**src/rtl/seq_controller_if.sv**
```systemverilog
// -----------------------------------------------------------------------------
// seq_controller_if
// Bundles everything the sequencing controller exchanges with the fetch,
// execute and data-memory side of the datapath. The clock and reset are not
// part of this bundle.
//
// Memory handshake: the controller holds mem_req high from MEMORY entry
// through the cycle in which mem_ack is seen high, inclusive. mem_err is
// only meaningful in a cycle where mem_ack is high.
//
// Modports:
//   master - the controller: reads fetch/execute/memory results and drives
//            PC, stage strobes, mem_req and status.
//   slave  - the datapath/memory side: the mirror image.
// -----------------------------------------------------------------------------
interface seq_controller_if;
  logic        run;
  logic        step;
  logic [3:0]  icode;
  logic [3:0]  stat;
  logic        cnd;
  logic [63:0] valC;
  logic [63:0] valM;
  logic [63:0] valP;
  logic        mem_ack;
  logic        mem_err;
  logic [63:0] PC;
  logic        fetch_en;
  logic        decode_en;
  logic        execute_en;
  logic        mem_en;
  logic        wb_en;
  logic        mem_req;
  logic        halted;
  logic [3:0]  stat_out;
  logic [31:0] instr_cnt;

  modport master (
    input  run, step, icode, stat, cnd, valC, valM, valP, mem_ack, mem_err,
    output PC, fetch_en, decode_en, execute_en, mem_en, wb_en, mem_req,
           halted, stat_out, instr_cnt
  );

  modport slave (
    output run, step, icode, stat, cnd, valC, valM, valP, mem_ack, mem_err,
    input  PC, fetch_en, decode_en, execute_en, mem_en, wb_en, mem_req,
           halted, stat_out, instr_cnt
  );
endinterface

```
**src/rtl/seq_controller.sv**
```systemverilog
// -----------------------------------------------------------------------------
// seq_controller
// Multi-cycle instruction sequencer. Walks each instruction through
// FETCH, DECODE, EXECUTE, MEMORY, WRITEBACK and PCUPD, one stage strobe per
// cycle, owns the program counter and the retired-instruction counter, and
// stops in a sticky HALT on a fetch fault, a halt instruction, a memory error
// or a memory timeout. Only reset leaves HALT.
//
// Ports:
//   clk          - single clock, rising edge
//   rst_n        - asynchronous active-low reset
//   bus          - seq_controller_if.master (control inputs, datapath results,
//                  PC, stage strobes, memory request, status, counter)
//   dbg_state_o  - current FSM state, for debug and checkers
// -----------------------------------------------------------------------------
module seq_controller #(
  parameter logic [63:0] RESET_PC    = 64'h0,
  parameter int          MEM_TIMEOUT = 16
) (
  input  logic                    clk,
  input  logic                    rst_n,
  seq_controller_if.master        bus,
  output logic [2:0]              dbg_state_o
);

  typedef enum logic [2:0] {
    S_IDLE, S_FETCH, S_DECODE, S_EXECUTE, S_MEMORY, S_WRITEBACK, S_PCUPD, S_HALT
  } state_e;

  localparam int         WW       = $clog2(MEM_TIMEOUT + 1);
  localparam logic [3:0] STAT_AOK = 4'd1;
  localparam logic [3:0] STAT_HLT = 4'd2;
  localparam logic [3:0] STAT_ADR = 4'd3;

  state_e         state_q, state_d;
  logic [63:0]    pc_q, pc_d;
  logic [3:0]     icode_q, icode_d;
  logic [3:0]     stat_q, stat_d;
  logic           cnd_q, cnd_d;
  logic [31:0]    cnt_q, cnt_d;
  logic [WW-1:0]  wait_q, wait_d;

  logic is_mem;
  logic fetch_en, decode_en, execute_en, mem_en, wb_en, mem_req;

  // Instructions that touch data memory and therefore wait for mem_ack.
  always_comb begin
    case (icode_q)
      4'h4, 4'h5, 4'h8, 4'h9, 4'hA, 4'hB: is_mem = 1'b1;
      default:                            is_mem = 1'b0;
    endcase
  end

  always_ff @(posedge clk or negedge rst_n) begin
    if (!rst_n) begin
      state_q <= S_IDLE;
      pc_q    <= RESET_PC;
      icode_q <= 4'h0;
      stat_q  <= STAT_AOK;
      cnd_q   <= 1'b0;
      cnt_q   <= 32'd0;
      wait_q  <= '0;
    end else begin
      state_q <= state_d;
      pc_q    <= pc_d;
      icode_q <= icode_d;
      stat_q  <= stat_d;
      cnd_q   <= cnd_d;
      cnt_q   <= cnt_d;
      wait_q  <= wait_d;
    end
  end

  always_comb begin
    state_d    = state_q;
    pc_d       = pc_q;
    icode_d    = icode_q;
    stat_d     = stat_q;
    cnd_d      = cnd_q;
    cnt_d      = cnt_q;
    wait_d     = wait_q;
    fetch_en   = 1'b0;
    decode_en  = 1'b0;
    execute_en = 1'b0;
    mem_en     = 1'b0;
    wb_en      = 1'b0;
    mem_req    = 1'b0;

    case (state_q)
      S_IDLE: begin
        // step is only honoured here; elsewhere it is simply not looked at.
        if (bus.run || bus.step) state_d = S_FETCH;
      end
      S_FETCH: begin
        fetch_en = 1'b1;
        icode_d  = bus.icode;
        if (bus.stat != STAT_AOK) begin
          stat_d  = bus.stat;
          state_d = S_HALT;
        end else if (bus.icode == 4'h0) begin
          stat_d  = STAT_HLT;
          state_d = S_HALT;
        end else begin
          state_d = S_DECODE;
        end
      end
      S_DECODE: begin
        decode_en = 1'b1;
        state_d   = S_EXECUTE;
      end
      S_EXECUTE: begin
        execute_en = 1'b1;
        cnd_d      = bus.cnd;
        state_d    = S_MEMORY;
      end
      S_MEMORY: begin
        mem_en = 1'b1;
        if (is_mem) begin
          mem_req = 1'b1;
          if (bus.mem_ack) begin
            // An ack in the last allowed cycle still wins over the timeout.
            wait_d = '0;
            if (bus.mem_err) begin
              stat_d  = STAT_ADR;
              state_d = S_HALT;
            end else begin
              state_d = S_WRITEBACK;
            end
          end else if (wait_q == WW'(MEM_TIMEOUT - 1)) begin
            wait_d  = '0;
            stat_d  = STAT_ADR;
            state_d = S_HALT;
          end else begin
            wait_d = wait_q + WW'(1);
          end
        end else begin
          state_d = S_WRITEBACK;
        end
      end
      S_WRITEBACK: begin
        wb_en   = 1'b1;
        state_d = S_PCUPD;
      end
      S_PCUPD: begin
        case (icode_q)
          4'h8:    pc_d = bus.valC;
          4'h7:    pc_d = cnd_q ? bus.valC : bus.valP;
          4'h9:    pc_d = bus.valM;
          default: pc_d = bus.valP;
        endcase
        cnt_d   = cnt_q + 32'd1;
        state_d = bus.run ? S_FETCH : S_IDLE;
      end
      S_HALT: begin
        state_d = S_HALT;
      end
      default: begin
        state_d = S_IDLE;
      end
    endcase
  end

  assign bus.PC         = pc_q;
  assign bus.fetch_en   = fetch_en;
  assign bus.decode_en  = decode_en;
  assign bus.execute_en = execute_en;
  assign bus.mem_en     = mem_en;
  assign bus.wb_en      = wb_en;
  assign bus.mem_req    = mem_req;
  assign bus.halted     = (state_q == S_HALT);
  assign bus.stat_out   = stat_q;
  assign bus.instr_cnt  = cnt_q;
  assign dbg_state_o    = state_q;

endmodule

```
**src/flat_wrapper.sv**
```systemverilog
// flat-port wrapper written by rule: the top's interface ports become plain ports
module seq_controller_flat 
#(
  parameter logic [63:0] RESET_PC    = 64'h0,
  parameter int          MEM_TIMEOUT = 16
)
  (clk, rst_n, dbg_state_o, bus_run, bus_step, bus_icode, bus_stat, bus_cnd, bus_valC, bus_valM, bus_valP, bus_mem_ack, bus_mem_err, bus_PC, bus_fetch_en, bus_decode_en, bus_execute_en, bus_mem_en, bus_wb_en, bus_mem_req, bus_halted, bus_stat_out, bus_instr_cnt);
  seq_controller_if bus_i ();
  input  logic clk;
  input  logic rst_n;
  output logic [2:0] dbg_state_o;
  input wire logic [$bits(bus_i.run)-1:0] bus_run;
  input wire logic [$bits(bus_i.step)-1:0] bus_step;
  input wire logic [$bits(bus_i.icode)-1:0] bus_icode;
  input wire logic [$bits(bus_i.stat)-1:0] bus_stat;
  input wire logic [$bits(bus_i.cnd)-1:0] bus_cnd;
  input wire logic [$bits(bus_i.valC)-1:0] bus_valC;
  input wire logic [$bits(bus_i.valM)-1:0] bus_valM;
  input wire logic [$bits(bus_i.valP)-1:0] bus_valP;
  input wire logic [$bits(bus_i.mem_ack)-1:0] bus_mem_ack;
  input wire logic [$bits(bus_i.mem_err)-1:0] bus_mem_err;
  output wire logic [$bits(bus_i.PC)-1:0] bus_PC;
  output wire logic [$bits(bus_i.fetch_en)-1:0] bus_fetch_en;
  output wire logic [$bits(bus_i.decode_en)-1:0] bus_decode_en;
  output wire logic [$bits(bus_i.execute_en)-1:0] bus_execute_en;
  output wire logic [$bits(bus_i.mem_en)-1:0] bus_mem_en;
  output wire logic [$bits(bus_i.wb_en)-1:0] bus_wb_en;
  output wire logic [$bits(bus_i.mem_req)-1:0] bus_mem_req;
  output wire logic [$bits(bus_i.halted)-1:0] bus_halted;
  output wire logic [$bits(bus_i.stat_out)-1:0] bus_stat_out;
  output wire logic [$bits(bus_i.instr_cnt)-1:0] bus_instr_cnt;
  assign bus_i.run = bus_run;
  assign bus_i.step = bus_step;
  assign bus_i.icode = bus_icode;
  assign bus_i.stat = bus_stat;
  assign bus_i.cnd = bus_cnd;
  assign bus_i.valC = bus_valC;
  assign bus_i.valM = bus_valM;
  assign bus_i.valP = bus_valP;
  assign bus_i.mem_ack = bus_mem_ack;
  assign bus_i.mem_err = bus_mem_err;
  assign bus_PC = bus_i.PC;
  assign bus_fetch_en = bus_i.fetch_en;
  assign bus_decode_en = bus_i.decode_en;
  assign bus_execute_en = bus_i.execute_en;
  assign bus_mem_en = bus_i.mem_en;
  assign bus_wb_en = bus_i.wb_en;
  assign bus_mem_req = bus_i.mem_req;
  assign bus_halted = bus_i.halted;
  assign bus_stat_out = bus_i.stat_out;
  assign bus_instr_cnt = bus_i.instr_cnt;
  seq_controller #(.RESET_PC(RESET_PC), .MEM_TIMEOUT(MEM_TIMEOUT)) u_core (.clk(clk), .rst_n(rst_n), .bus(bus_i), .dbg_state_o(dbg_state_o));
endmodule
```
**config.mk**
```make
export PLATFORM = ihp-sg13g2
export DESIGN_NAME = seq_controller_flat
export DESIGN_NICKNAME = d
export VERILOG_FILES = /design/src/rtl/seq_controller_if.sv /design/src/rtl/seq_controller.sv /design/src/flat_wrapper.sv
export SDC_FILE = /design/constraint.sdc
export NUM_CORES = 1
export LEC_CHECK = 0
export BUFFER_PORTS_ARGS = -buffer_cell sg13g2_buf_4
export CAP_MARGIN = 20
export CORE_ASPECT_RATIO = 1.75
export CORE_MARGIN = 24
export CORE_UTILIZATION = 51
export CTS_CLUSTER_SIZE = 7
export DETAILED_ROUTE_END_ITERATION = 12
export GPL_ROUTABILITY_DRIVEN = 0
export PLACE_DENSITY = 0.89
export SLEW_MARGIN = 20
export SYNTH_ARGS = -nofsm -noshare
export SYNTH_HDL_FRONTEND = slang
export SYNTH_SLANG_ARGS = --single-unit
```
**constraint.sdc**
```tcl
create_clock -name clk -period 2.65 [get_ports clk]
set_input_delay 0.265 -clock clk [delete_from_list [all_inputs] [get_ports clk]]
set_output_delay 0.265 -clock clk [all_outputs]
set_load 0.01 [all_outputs]
```
; ---- Word level (Yosys, flattened, before mapping)
; Cells that the tools add are included.
[word_totals]
regBits = 113
input_bits = 207
output_inout_bits = 110
elab_cells = 67
[op_classes]
n_addsub = 2
eq_ne = 22
mux = 28
n_reduce_logical = 8
[ops]
columns = cell, n
row1 = one-hot mux 64 bit (3 select lines), 1
row2 = two-way mux 64 bit, 1
row3 = adder 32 x 1 -> 32 bit (second input constant), 1
row4 = two-way mux 4 bit, 6
row5 = one-hot mux 3 bit (8 select lines), 1
row6 = two-way mux 3 bit, 6
row7 = == test 4 bit (second input constant), 4
row8 = == test 3 bit (second input constant), 4
row9 = == test 4 x 3 -> 1 bit (second input constant), 3
row10 = two-way mux 5 bit, 2
row11 = two-way mux 1 bit, 9
row12 = one-hot mux 4 bit (2 select lines), 1
row13 = == test 3 x 2 -> 1 bit (second input constant), 2
row14 = OR reduction 6 bit, 1
row15 = adder 5 x 1 -> 5 bit (second input constant), 1
row16 = == test 5 x 4 -> 1 bit (second input constant), 1
row17 = AND reduction 5 bit, 1
row18 = logical NOT 4 bit, 1
row19 = inequality test 2 x 1 -> 1 bit (second input constant), 2
row20 = inequality test 4 x 1 -> 1 bit (second input constant), 1
row21 = inequality test 4 bit (second input constant), 1
row22 = AND reduction 2 bit, 2
row23 = == test 3 x 1 -> 1 bit (second input constant), 1
row24 = logical NOT 3 bit, 1
row25 = 6 further kinds, 6

; ---- Longest topological paths before layout
; Gate-level depths: netlist of the first run.
[logic_depth]
ltp_word = 5
ltp_mapped = 9
mapped_depth_nobuf = 6

; ---- Worst setup path before layout of the first run
; Ideal clock, no wire load.
[synth_path]
kind = reg2reg
from = register u_core.state_q[2] (netlist: u_core.dbg_state_o[2])
to = register u_core.cnt_q[29] (netlist: u_core.bus.instr_cnt[29])
setup_ns = 0.124
arrival_ns = 1.249
t_required_ns = 2.526
setup_slack_ns = 1.277
path_stages_with_launch = 10
path_buffers = 4
period_less_slack_ns = 1.373
path_cell_list = dfrbpq_1 -> buf_8 -> nand3b_1 -> buf_2 -> or3_1 -> buf_2 -> nor4_2 -> buf_8 -> nand4_1 -> xnor2_1
[synth_between]
elab_chain_cells = 1
[synth_lines]
columns = element, line
row1 = start: declaration, seq_controller.sv:35  ; state_e state_q, state_d;
row2 = start signal: assignment, seq_controller.sv:64  ; state_q <= state_d;
row3 = == test 3 bit, seq_controller.sv:89  ; case (state_q)
row4 = end signal: assignment, seq_controller.sv:69  ; cnt_q <= cnt_d;
row5 = end: declaration, seq_controller.sv:40  ; logic [31:0] cnt_q, cnt_d;
; Every way passes these cells.
; A chain may end at the register's enable or synchronous reset.

; ---- Worst setup path after layout of the first run
[layout_path]
from = register u_core.state_q[2] (netlist: u_core.dbg_state_o[2])
to = register u_core.cnt_q[20] (netlist: u_core.bus.instr_cnt[20])
; The elaborated chain is that of the path after synthesis.

==> impl_results.md, run 1 <==
- Post-route ant nets: 0
- Initial drt markers: 636
- Critical Path Source: u_core.dbg_state_o[2]
- CTS resizes: 0
- Core Box Area: 19200 um^2
- Largest area contributor in the netlist: dfrbpq_1
- IO buf count: 316
- Pin count of the biggest net entering global routing: 17
- Critical Path, Cell by Cell: nand3b_1 -> or3_1 -> nor4_2 -> buf_1 -> nand4_1 -> xnor2_1
- Most common library cells after synthesis: a22oi_1, dfrbpq_1, inv_1, a21oi_1, buf_1
- Fin crit period: 1820 ps
- Final Max Tran Viols: 0
- DRC errors left: 0
- Final hold vios: 0
- Share of cells above drive strength 1: 0.373
- Ant diodes: 0
- Critical R2R Launch: u_core.dbg_state_o[2]
- Max-fanout violation count: 1
- Reg-to-Reg End: u_core.bus.instr_cnt[20]
- Yosys reg bits: 113
- Grt total ovfl: 0
- Clk Latency, worst-skew pair: 370 ps
- Failing checks: fanout limit
- R2R setup slack: 830 ps
- Yosys warning count: 1
- Tcrit/Tclk final: 0.688
- Non-filler cells, final: 988
- Most frequent cell after synthesis: a22oi_1
- Tapcell Cnt: 0
- Drt total wl: 36500 um
- Synth area leaders: dfrbpq_1, a22oi_1, a21oi_1
- DIE AREA: 36000 um^2
- Layout Skew: 8.21 ps
- Slowest cell on crit path: nand3b_1
- CTS Sinks: 113
- CP Class: reg -> reg
- Synth unique cells: 29
- MaxCap Viol Count: 0
- Pre-CTS setup slack: 901 ps
- Post-DR wirelength/cell: 36.9 um
- Syn_area_per_cell: 17.2 um^2
- CTS Buffer Depth: 3
- Initial DRT Pass Iterations: 4
- # hold bufs at CTS: 0
- Leak: 376 nW
- Family with the most delay on the worst path: simple AND/OR/NAND/NOR gates
- CTS root buf: buf_8
- Startpoint Class: flop
- Outcome: finished, violations left
- Worst Tran Pin Value: 482 ps
- Leading register cell type out of synthesis: dfrbpq_1
- Total power density per cell area: 521 nW/um^2
- Die Y: 234 um
- Hold Crit Class: in -> reg
- Critical Path Sink: u_core.bus.instr_cnt[20]
- Via density: 6.57
- RSZ-0062 raised after global routing: false
- GRT Util Overall: 0.137
- Mapped Nets: 791
- Top-level port count: 317
- H-tree depth: 5
- Worst hold slack: 104 ps
- Buffers & Inverters on Critical Path: 1
- Max IR drop VDD: 7.28 mV
- Worst Reg2Reg Path Length in Cells: 6
- Setup Buffers After CTS: 0
- Syn Inst Count: 584
- NumNets Final: 1182
- Crit-path max FO: 8
- Achievable Freq: 549 MHz
- Row count: 48
- Final-layout fill cell count: 569
- CTS tree: done
- Layout area overhead: 62.7%
- DP HPWL: 28400 um
- Post-synthesis sequential area ratio: 0.552
- Final setup vio count: 0
- First-pass GRT wire length: 52800 um
- Final WS setup: 828 ps
- Slew headroom: 0.808
- Initial Util: 0.524
- Vias in the first global route: 6401
- WP depth: 6
- Placed Cells incl. Taps: 924
- Cell area after synthesis: 10000 um^2
- Initial antenna violation count: 0
- Clock slew at reported path FFs: 20 ps
- DR vias: 6490
- Crit. End Element: flop
- Setup TNS: 0 ps
- Die X: 154 um
- Total CTS buffers: 49
- Worst EP arrival: 2060 ps
- Yosys top cell area share: 0.552
- CP Data Required Time: 2890 ps
- Max stage delay on crit path: 340 ps
==> worst register-to-register path, stage delays in order (launching register included) <==
cell	delay, ps
dfrbpq_1	260
nand3b_1	340
or3_1	290
nor4_2	270
buf_1	240
nand4_1	180
xnor2_1	130
==> cell type report <==
class	instances	area [um^2]	area share
Clock buffer	49	1500	0.0921
Clock inverter	15	81.6	0.00500
Inverter	75	410	0.0251
Multi-Input combinational cell	348	3690	0.226
Sequential cell	113	5540	0.339
Timing Repair Buffer	388	5110	0.313
==> metrics by stage <==
| step | utilization | power, W | area (um^2) |
|---|---|---|---|
| 6_report | 0.852 | 0.00851 | 16300 |
| 3_5_place_dp | 0.769 | 0.00591 | 14700 |
| 5_1_grt | 0.852 | 0.00886 | 16300 |
| 2_1_floorplan | - | 0.00453 | 10000 |
| 4_1_cts | 0.852 | 0.00851 | 16300 |
| 3_3_place_gp | 0.769 | 0.00577 | 14700 |
==> state kept, by name (all words and copies together), names as in the netlist <==
| register | flops |
|---|---|
| u_core.bus.instr_cnt | 32 |
| u_core.icode_q | 4 |
| u_core.bus.PC | 64 |
| u_core.bus.stat_out | 4 |
| u_core.dbg_state_o | 3 |
| u_core.cnd_q | 1 |
| u_core.wait_q | 5 |
==> kinds of logic (layout without fill, tap and decap cells) <==
group,after synthesis,in the layout,synth area share
simple gates,95,95,0.0887
buf+inv,123,527,0.0811
xor+xnor,33,33,0.0478
mux,9,9,0.0163
flops,113,113,0.552
compound gates,211,211,0.214
==> power breakdown <==
group / internal [W] / switching [W]
Clock: 0.00180 / 0.000711
Combinational: 0.00122 / 0.00132
Sequential: 0.00317 / 0.000284
Total: 0.00620 / 0.00231
==> cell usage in the layout, fill, tap and decap left out, drive strengths merged <==
| master | count |
|---|---|
| buf | 437 |
| nand2 | 15 |
| a22oi | 128 |
| inv | 90 |
| xor2 | 10 |
| nand4 | 8 |
| nor2b | 4 |
| xnor2 | 23 |
| o21ai | 11 |
| a21oi | 70 |
| nand3 | 17 |
| mux2 | 9 |
| nor3 | 5 |
| or3 | 1 |
| nor2 | 13 |
| nand3b | 3 |
| a21o | 2 |
| nand2b | 7 |
| dfrbpq | 113 |
| and2 | 7 |
| nor4 | 5 |
| and3 | 2 |
| or4 | 1 |
| or2 | 6 |
| and4 | 1 |
==> routing by layer <==
metal,up-vias,GRT usage,routed length [um]
Metal5,-,0,28
Metal2,3130,0.369,18900
Metal3,375,0.192,14900
Metal4,8,0.00970,2590
Metal1,2977,-,-
==> worst min-delay path by stage <==
stage,from,endpoint,slack [ps],cells past startpoint
5_1_grt,bus_icode[1],u_core.icode_q[1],80,2
6_report,bus_valP[53],u_core.bus.PC[53],100,3
3_3_place_gp,u_core.bus.instr_cnt[31],u_core.bus.instr_cnt[31],270,1
3_5_place_dp,u_core.wait_q[4],u_core.wait_q[4],270,1
2_1_floorplan,u_core.wait_q[4],u_core.wait_q[4],260,1
4_1_cts,bus_valP[15],u_core.bus.PC[15],90,3
No activity file was read; power rests on OpenSTA's default activity.
==> inputs of run 2 (changes only) <==
CORE_UTILIZATION = 43   (was 51)
PLACE_DENSITY = 0.8   (was 0.89)
clock period = 1.45 ns   (was 2.65 ns; I/O delays follow)
==> impl_results.md, run 2 (synthesis results as in run 1) <==
- Outcome: finished, violations left
- Failing checks: fanout limit
- Worst Reg2Reg Path Length in Cells: 8
- Tapcell Cnt: 0
- Max FFs per register: 64
- Pin count of the biggest net entering global routing: 17
- Cell Area, Placed: 14900 um^2
- Row count: 52
- Die Y: 250 um
- Layout area overhead: 82.7%
- DR vias: 7102
- Final hold vios: 0
- DRC errors left: 0
- GRT Util Overall: 0.131
- Post-DR wirelength/cell: 37.0 um
- CTS root buf: buf_8
- Family with the most delay on the worst path: buffers and inverters
- First-pass GRT wire length: 57600 um
- Initial Util: 0.443
- CTS Buffer Depth: 3
- Total power density per cell area: 877 nW/um^2
- IO buf count: 316
- Achievable Freq: 692 MHz
- Placed Cells incl. Taps: 942
- Max IR drop VDD: 28.9 mV
- Total CTS buffers: 49
- Drt total wl: 41300 um
- Slew headroom: 0.889
- Critical Path, Cell by Cell: nand2b_1 -> or2_1 -> o21ai_1 -> buf_2 -> buf_2 -> buf_1 -> a22oi_1 -> a22oi_1
- Final setup vio count: 0
- Clk Latency, worst-skew pair: 370 ps
- Commonest cells after routing, fill and taps aside: buf_4, a22oi_1, dfrbpq_1, dlygate4sd3_1, inv_1
- Slowest cell on crit path: buf_1
- Max-fanout violation count: 1
- Hold Path Cell Cnt: 3
- Setup TNS: 0 ps
- Via density: 6.36
- WP depth: 8
- Die X: 163 um
- DIE AREA: 40900 um^2
- Initial antenna violation count: 0
- NumNets Final: 1311
- Final Max Tran Viols: 0
- Share of cells above drive strength 1: 0.353
- Crit-path max FO: 8
- MaxCap Viol Count: 0
- CP Data Required Time: 1660 ps
- Non-filler cells, final: 1117
- Fin crit period: 1440 ps
- CTS tree: done
- Core Box Area: 22600 um^2
- Buffers & Inverters on Critical Path: 3
- Post-route ant nets: 0
- Startpoint Class: flop
- Tcrit/Tclk final: 0.996
- Hold Crit Class: in -> reg
- CTS Sinks: 113
- Worst EP arrival: 1650 ps
- CP Class: reg -> reg
- Crit. End Element: flop
- H-tree depth: 5
- DP HPWL: 28100 um
- Top-level port count: 317
- Initial drt markers: 790
- Ant diodes: 0
- Clock slew at reported path FFs: 30 ps
- Most common cell after layout, fill and taps aside: buf_4
- Grt total ovfl: 0
- Layout Skew: 12.8 ps
- Initial DRT Pass Iterations: 5
- RSZ-0062 raised after global routing: true
- Design area: 18300 um^2
- Vias in the first global route: 6965
- Max stage delay on crit path: 200 ps
- Leak: 514 nW
- Worst Tran Pin Value: 278 ps
## run 2: report_power, final
group	switching, W	internal, W
combinational	0.00262	0.00250
sequential	0.000530	0.00580
clock	0.00133	0.00329
total	0.00448	0.0116
## run 2: per-layer routing
layer | vias to the layer above | global-route usage | routed length (um)
Metal5 | - | 0 | 3
Metal4 | 4 | 0.0160 | 2910
Metal3 | 430 | 0.189 | 17300
Metal2 | 3447 | 0.339 | 21100
Metal1 | 3221 | - | -
## run 2: final timing paths
kind	end	slack [ps]	start
min in group asynchronous	u_core.wait_q[0]	370	rst_n
worst max register to register	u_core.bus.PC[54]	6	u_core.icode_q[2]
max in group asynchronous	u_core.bus.PC[49]	550	rst_n
worst min register to register	u_core.wait_q[4]	280	u_core.wait_q[4]
worst max-delay path	u_core.bus.PC[54]	6	u_core.icode_q[2]
worst min-delay path	u_core.bus.PC[62]	6	bus_valP[62]
## run 2: area by class of cell
| type | instances | area, um^2 |
|---|---|---|
| repair buffers | 517 | 7100 |
| flip-flops and latches | 113 | 5540 |
| fillers | 712 | 4310 |
| multi-input cells | 348 | 3690 |
| clock buffers | 49 | 1500 |
| inverters | 75 | 410 |
| clock inverters | 15 | 81.6 |
## run 2: what timing repair did
action,4_1_cts,5_1_grt
endpoints found under the hold margin,57,7
pin swaps,0,1
endpoints found under the setup margin,3,50
hold buffers,101,9
setup buffers,1,1
resized for setup,3,16
## run 2: worst reg2reg max path, delay by kind of cell, from the launching register on
family | cells | stage delay [ps]
AND/OR/NAND/NOR | 2 | 230
buffers and inverters | 3 | 460
AO/OA/AOI/OAI | 3 | 410
flip-flops | 1 | 180
## run 2: through the flow
step / hold slack (ps) / setup WS (ps) / power, W / utilization
after floorplan: 242 / 76.9 / 0.00828 / -
after global placement: 270 / 100 / 0.0106 / 0.658
after detailed placement: 274 / 5.47 / 0.0108 / 0.658
after CTS: 0.841 / 12.4 / 0.0157 / 0.801
after global routing: -12.6 / -53.0 / 0.0167 / 0.810
final: 5.90 / 5.61 / 0.0161 / 0.810
==> inputs of run 3 (changes only) <==
CORE_ASPECT_RATIO = not set   (was 1.75)
CORE_MARGIN = 20   (was 24)
CTS_CLUSTER_SIZE = 5   (was 7)
==> impl_results.md, run 3 (synthesis results as in run 1) <==
- Crit-path max FO: 6
- Ant diodes: 0
- Share of cells above drive strength 1: 0.347
- Final-layout fill cell count: 703
- GRT Util Overall: 0.136
- Most common cell after layout, fill and taps aside: buf_4
- Initial Util: 0.447
- Hold Crit Class: in -> reg
- Grt peak-use layer: Metal2
- CTS Sinks: 113
- DRC errors left: 0
- CTS tree: done
- Initial DRT Pass Iterations: 7
- Outcome: finished, violations left
- Max IR drop VDD: 16.5 mV
- Die X: 193 um
- NumNets Final: 1326
- Worst Reg2Reg Path Length in Cells: 7
- Die Y: 193 um
- Initial antenna violation count: 0
- Layout Skew: 12.1 ps
- CP Class: reg -> reg
- Post-route ant nets: 0
- IO buf count: 316
- Reg-to-Reg End: u_core.bus.instr_cnt[29]
- Hold path start: bus_valP[10]
- Startpoint Class: flop
- Worst Tran Pin Value: 248 ps
- Crit. End Element: flop
- Layout area overhead: 84.5%
- CP Data Required Time: 1690 ps
- First-pass GRT wire length: 55200 um
- Achievable Freq: 720 MHz
- R2R setup slack: 60 ps
- Worst hold slack: 8.10 ps
- Pin count of the biggest net entering global routing: 17
- Setup TNS: 0 ps
- Vias in the first global route: 6830
- Final Max Tran Viols: 0
- Metal4 usage: 0.0176
- Critical R2R Launch: u_core.bus.instr_cnt[5]
- DIE AREA: 37200 um^2
- Post-DR wirelength/cell: 36.0 um
- Metal3 wire length: 16200 um
- Metal4 routed WL: 3070 um
- Final setup vio count: 0
- DP HPWL: 26100 um
- Failing checks: fanout limit
- Max-fanout violation count: 1
- Commonest cells after routing, fill and taps aside: buf_4, a22oi_1, dfrbpq_1, dlygate4sd3_1, inv_1
- Buffers & Inverters on Critical Path: 2
- Core Box Area: 22400 um^2
- Final hold vios: 0
- Family with the most delay on the worst path: simple AND/OR/NAND/NOR gates
- Fin util: 0.825
- WP depth: 7
- CTS root buf: buf_8
- Clk Latency, worst-skew pair: 370 ps
- Grt total ovfl: 0
- Slowest cell on crit path: dfrbpq_1
- Top-level port count: 317
- Critical Path, Cell by Cell: nand3_1 -> or2_1 -> nor4_2 -> buf_2 -> buf_1 -> nand4_1 -> xnor2_1
- Worst EP arrival: 1630 ps
- Drt total wl: 40800 um
- CTS Buffer Depth: 3
- MaxCap Viol Count: 0
- Non-filler cells, final: 1132
- Clock slew at reported path FFs: 20 ps
- Initial drt markers: 600
- Leak: 487 nW
- Tcrit/Tclk final: 0.958
- Row count: 39
- H-tree depth: 5
- Routed Metal2 length: 21400 um
- Pre-CTS setup slack: 88.7 ps
- Metal2 Track Usage GR: 0.360
- DR vias: 7090
- Slew headroom: 0.901
- Final WS setup: 60.5 ps
- Tapcell Cnt: 0
- Worst hold path endpoint: u_core.bus.PC[10]
- Max stage delay on crit path: 240 ps
- Hold Path Cell Cnt: 3
- Fin crit period: 1390 ps
- Total CTS buffers: 49
- Via density: 6.26
- Max FFs per register: 64
- Total power density per cell area: 869 nW/um^2
- Routing usage on Metal3: 0.187
- Placed Cells incl. Taps: 946
==> run 3: changes by cell type in the layout (fill, tap and decap cells not counted), sizes merged <==
cell         change
buf             +14
dlygate4sd3      +1
==> run 3: worst max path at each step <==
| stage | start | to | slack [ps] |
|---|---|---|---|
| after floorplan | u_core.dbg_state_o[2] | u_core.bus.instr_cnt[29] | 80 |
| after global placement | u_core.dbg_state_o[0] | u_core.bus.instr_cnt[30] | 160 |
| after detailed placement | u_core.icode_q[2] | u_core.bus.PC[24] | 90 |
| after CTS | u_core.dbg_state_o[2] | bus_mem_req | 20 |
| after global routing | u_core.dbg_state_o[2] | bus_mem_req | -40 |
| final | u_core.bus.instr_cnt[5] | u_core.bus.instr_cnt[29] | 60 |
==> run 3: timing repair <==
| item | 4_1_cts | 5_1_grt |
|---|---|---|
| hold buffers | 103 | 8 |
| gates resized for setup | 3 | 8 |
| setup endpoints to repair | 1 | 17 |
| hold endpoints to repair | 53 | 7 |
| setup buffers | 0 | 11 |
| pin swaps | 0 | 3 |
==> run 3: area by class of cell <==
class                      count  area [um^2]  share of cell area
sequential                   113         5540               0.299
clock inverter                15         81.6             0.00441
clock buffer                  49         1500              0.0813
inverter                      75          410              0.0222
timing repair buffer         532         7280               0.393
multi-input combinational    348         3700               0.200
==> run 3: metrics by stage <==
stage                     instance area [um^2]  power, W
final                                    18500    0.0161
after global routing                     18500    0.0167
after CTS                                18300    0.0157
after detailed placement                 15000    0.0109
after global placement                   15000    0.0107
after floorplan                          10000   0.00828
==> run 3: routing by layer <==
| layer | up-vias | share of wire |
|---|---|---|
| Metal2 | 3413 | 0.53 |
| Metal5 | - | 0.00047 |
| Metal3 | 408 | 0.40 |
| Metal4 | 6 | 0.075 |
| Metal1 | 3263 | - |
==> run 3: worst min-delay path, stage by stage <==
cell     delay [ps]
buf_4            60
a22oi_1          70
a22oi_1          60
==> run 3: where the power goes <==
part / internal (W) / switching [W]
clock: 0.00329 / 0.00136
combinational: 0.00255 / 0.00255
sequential: 0.00579 / 0.000530
total: 0.0116 / 0.00444
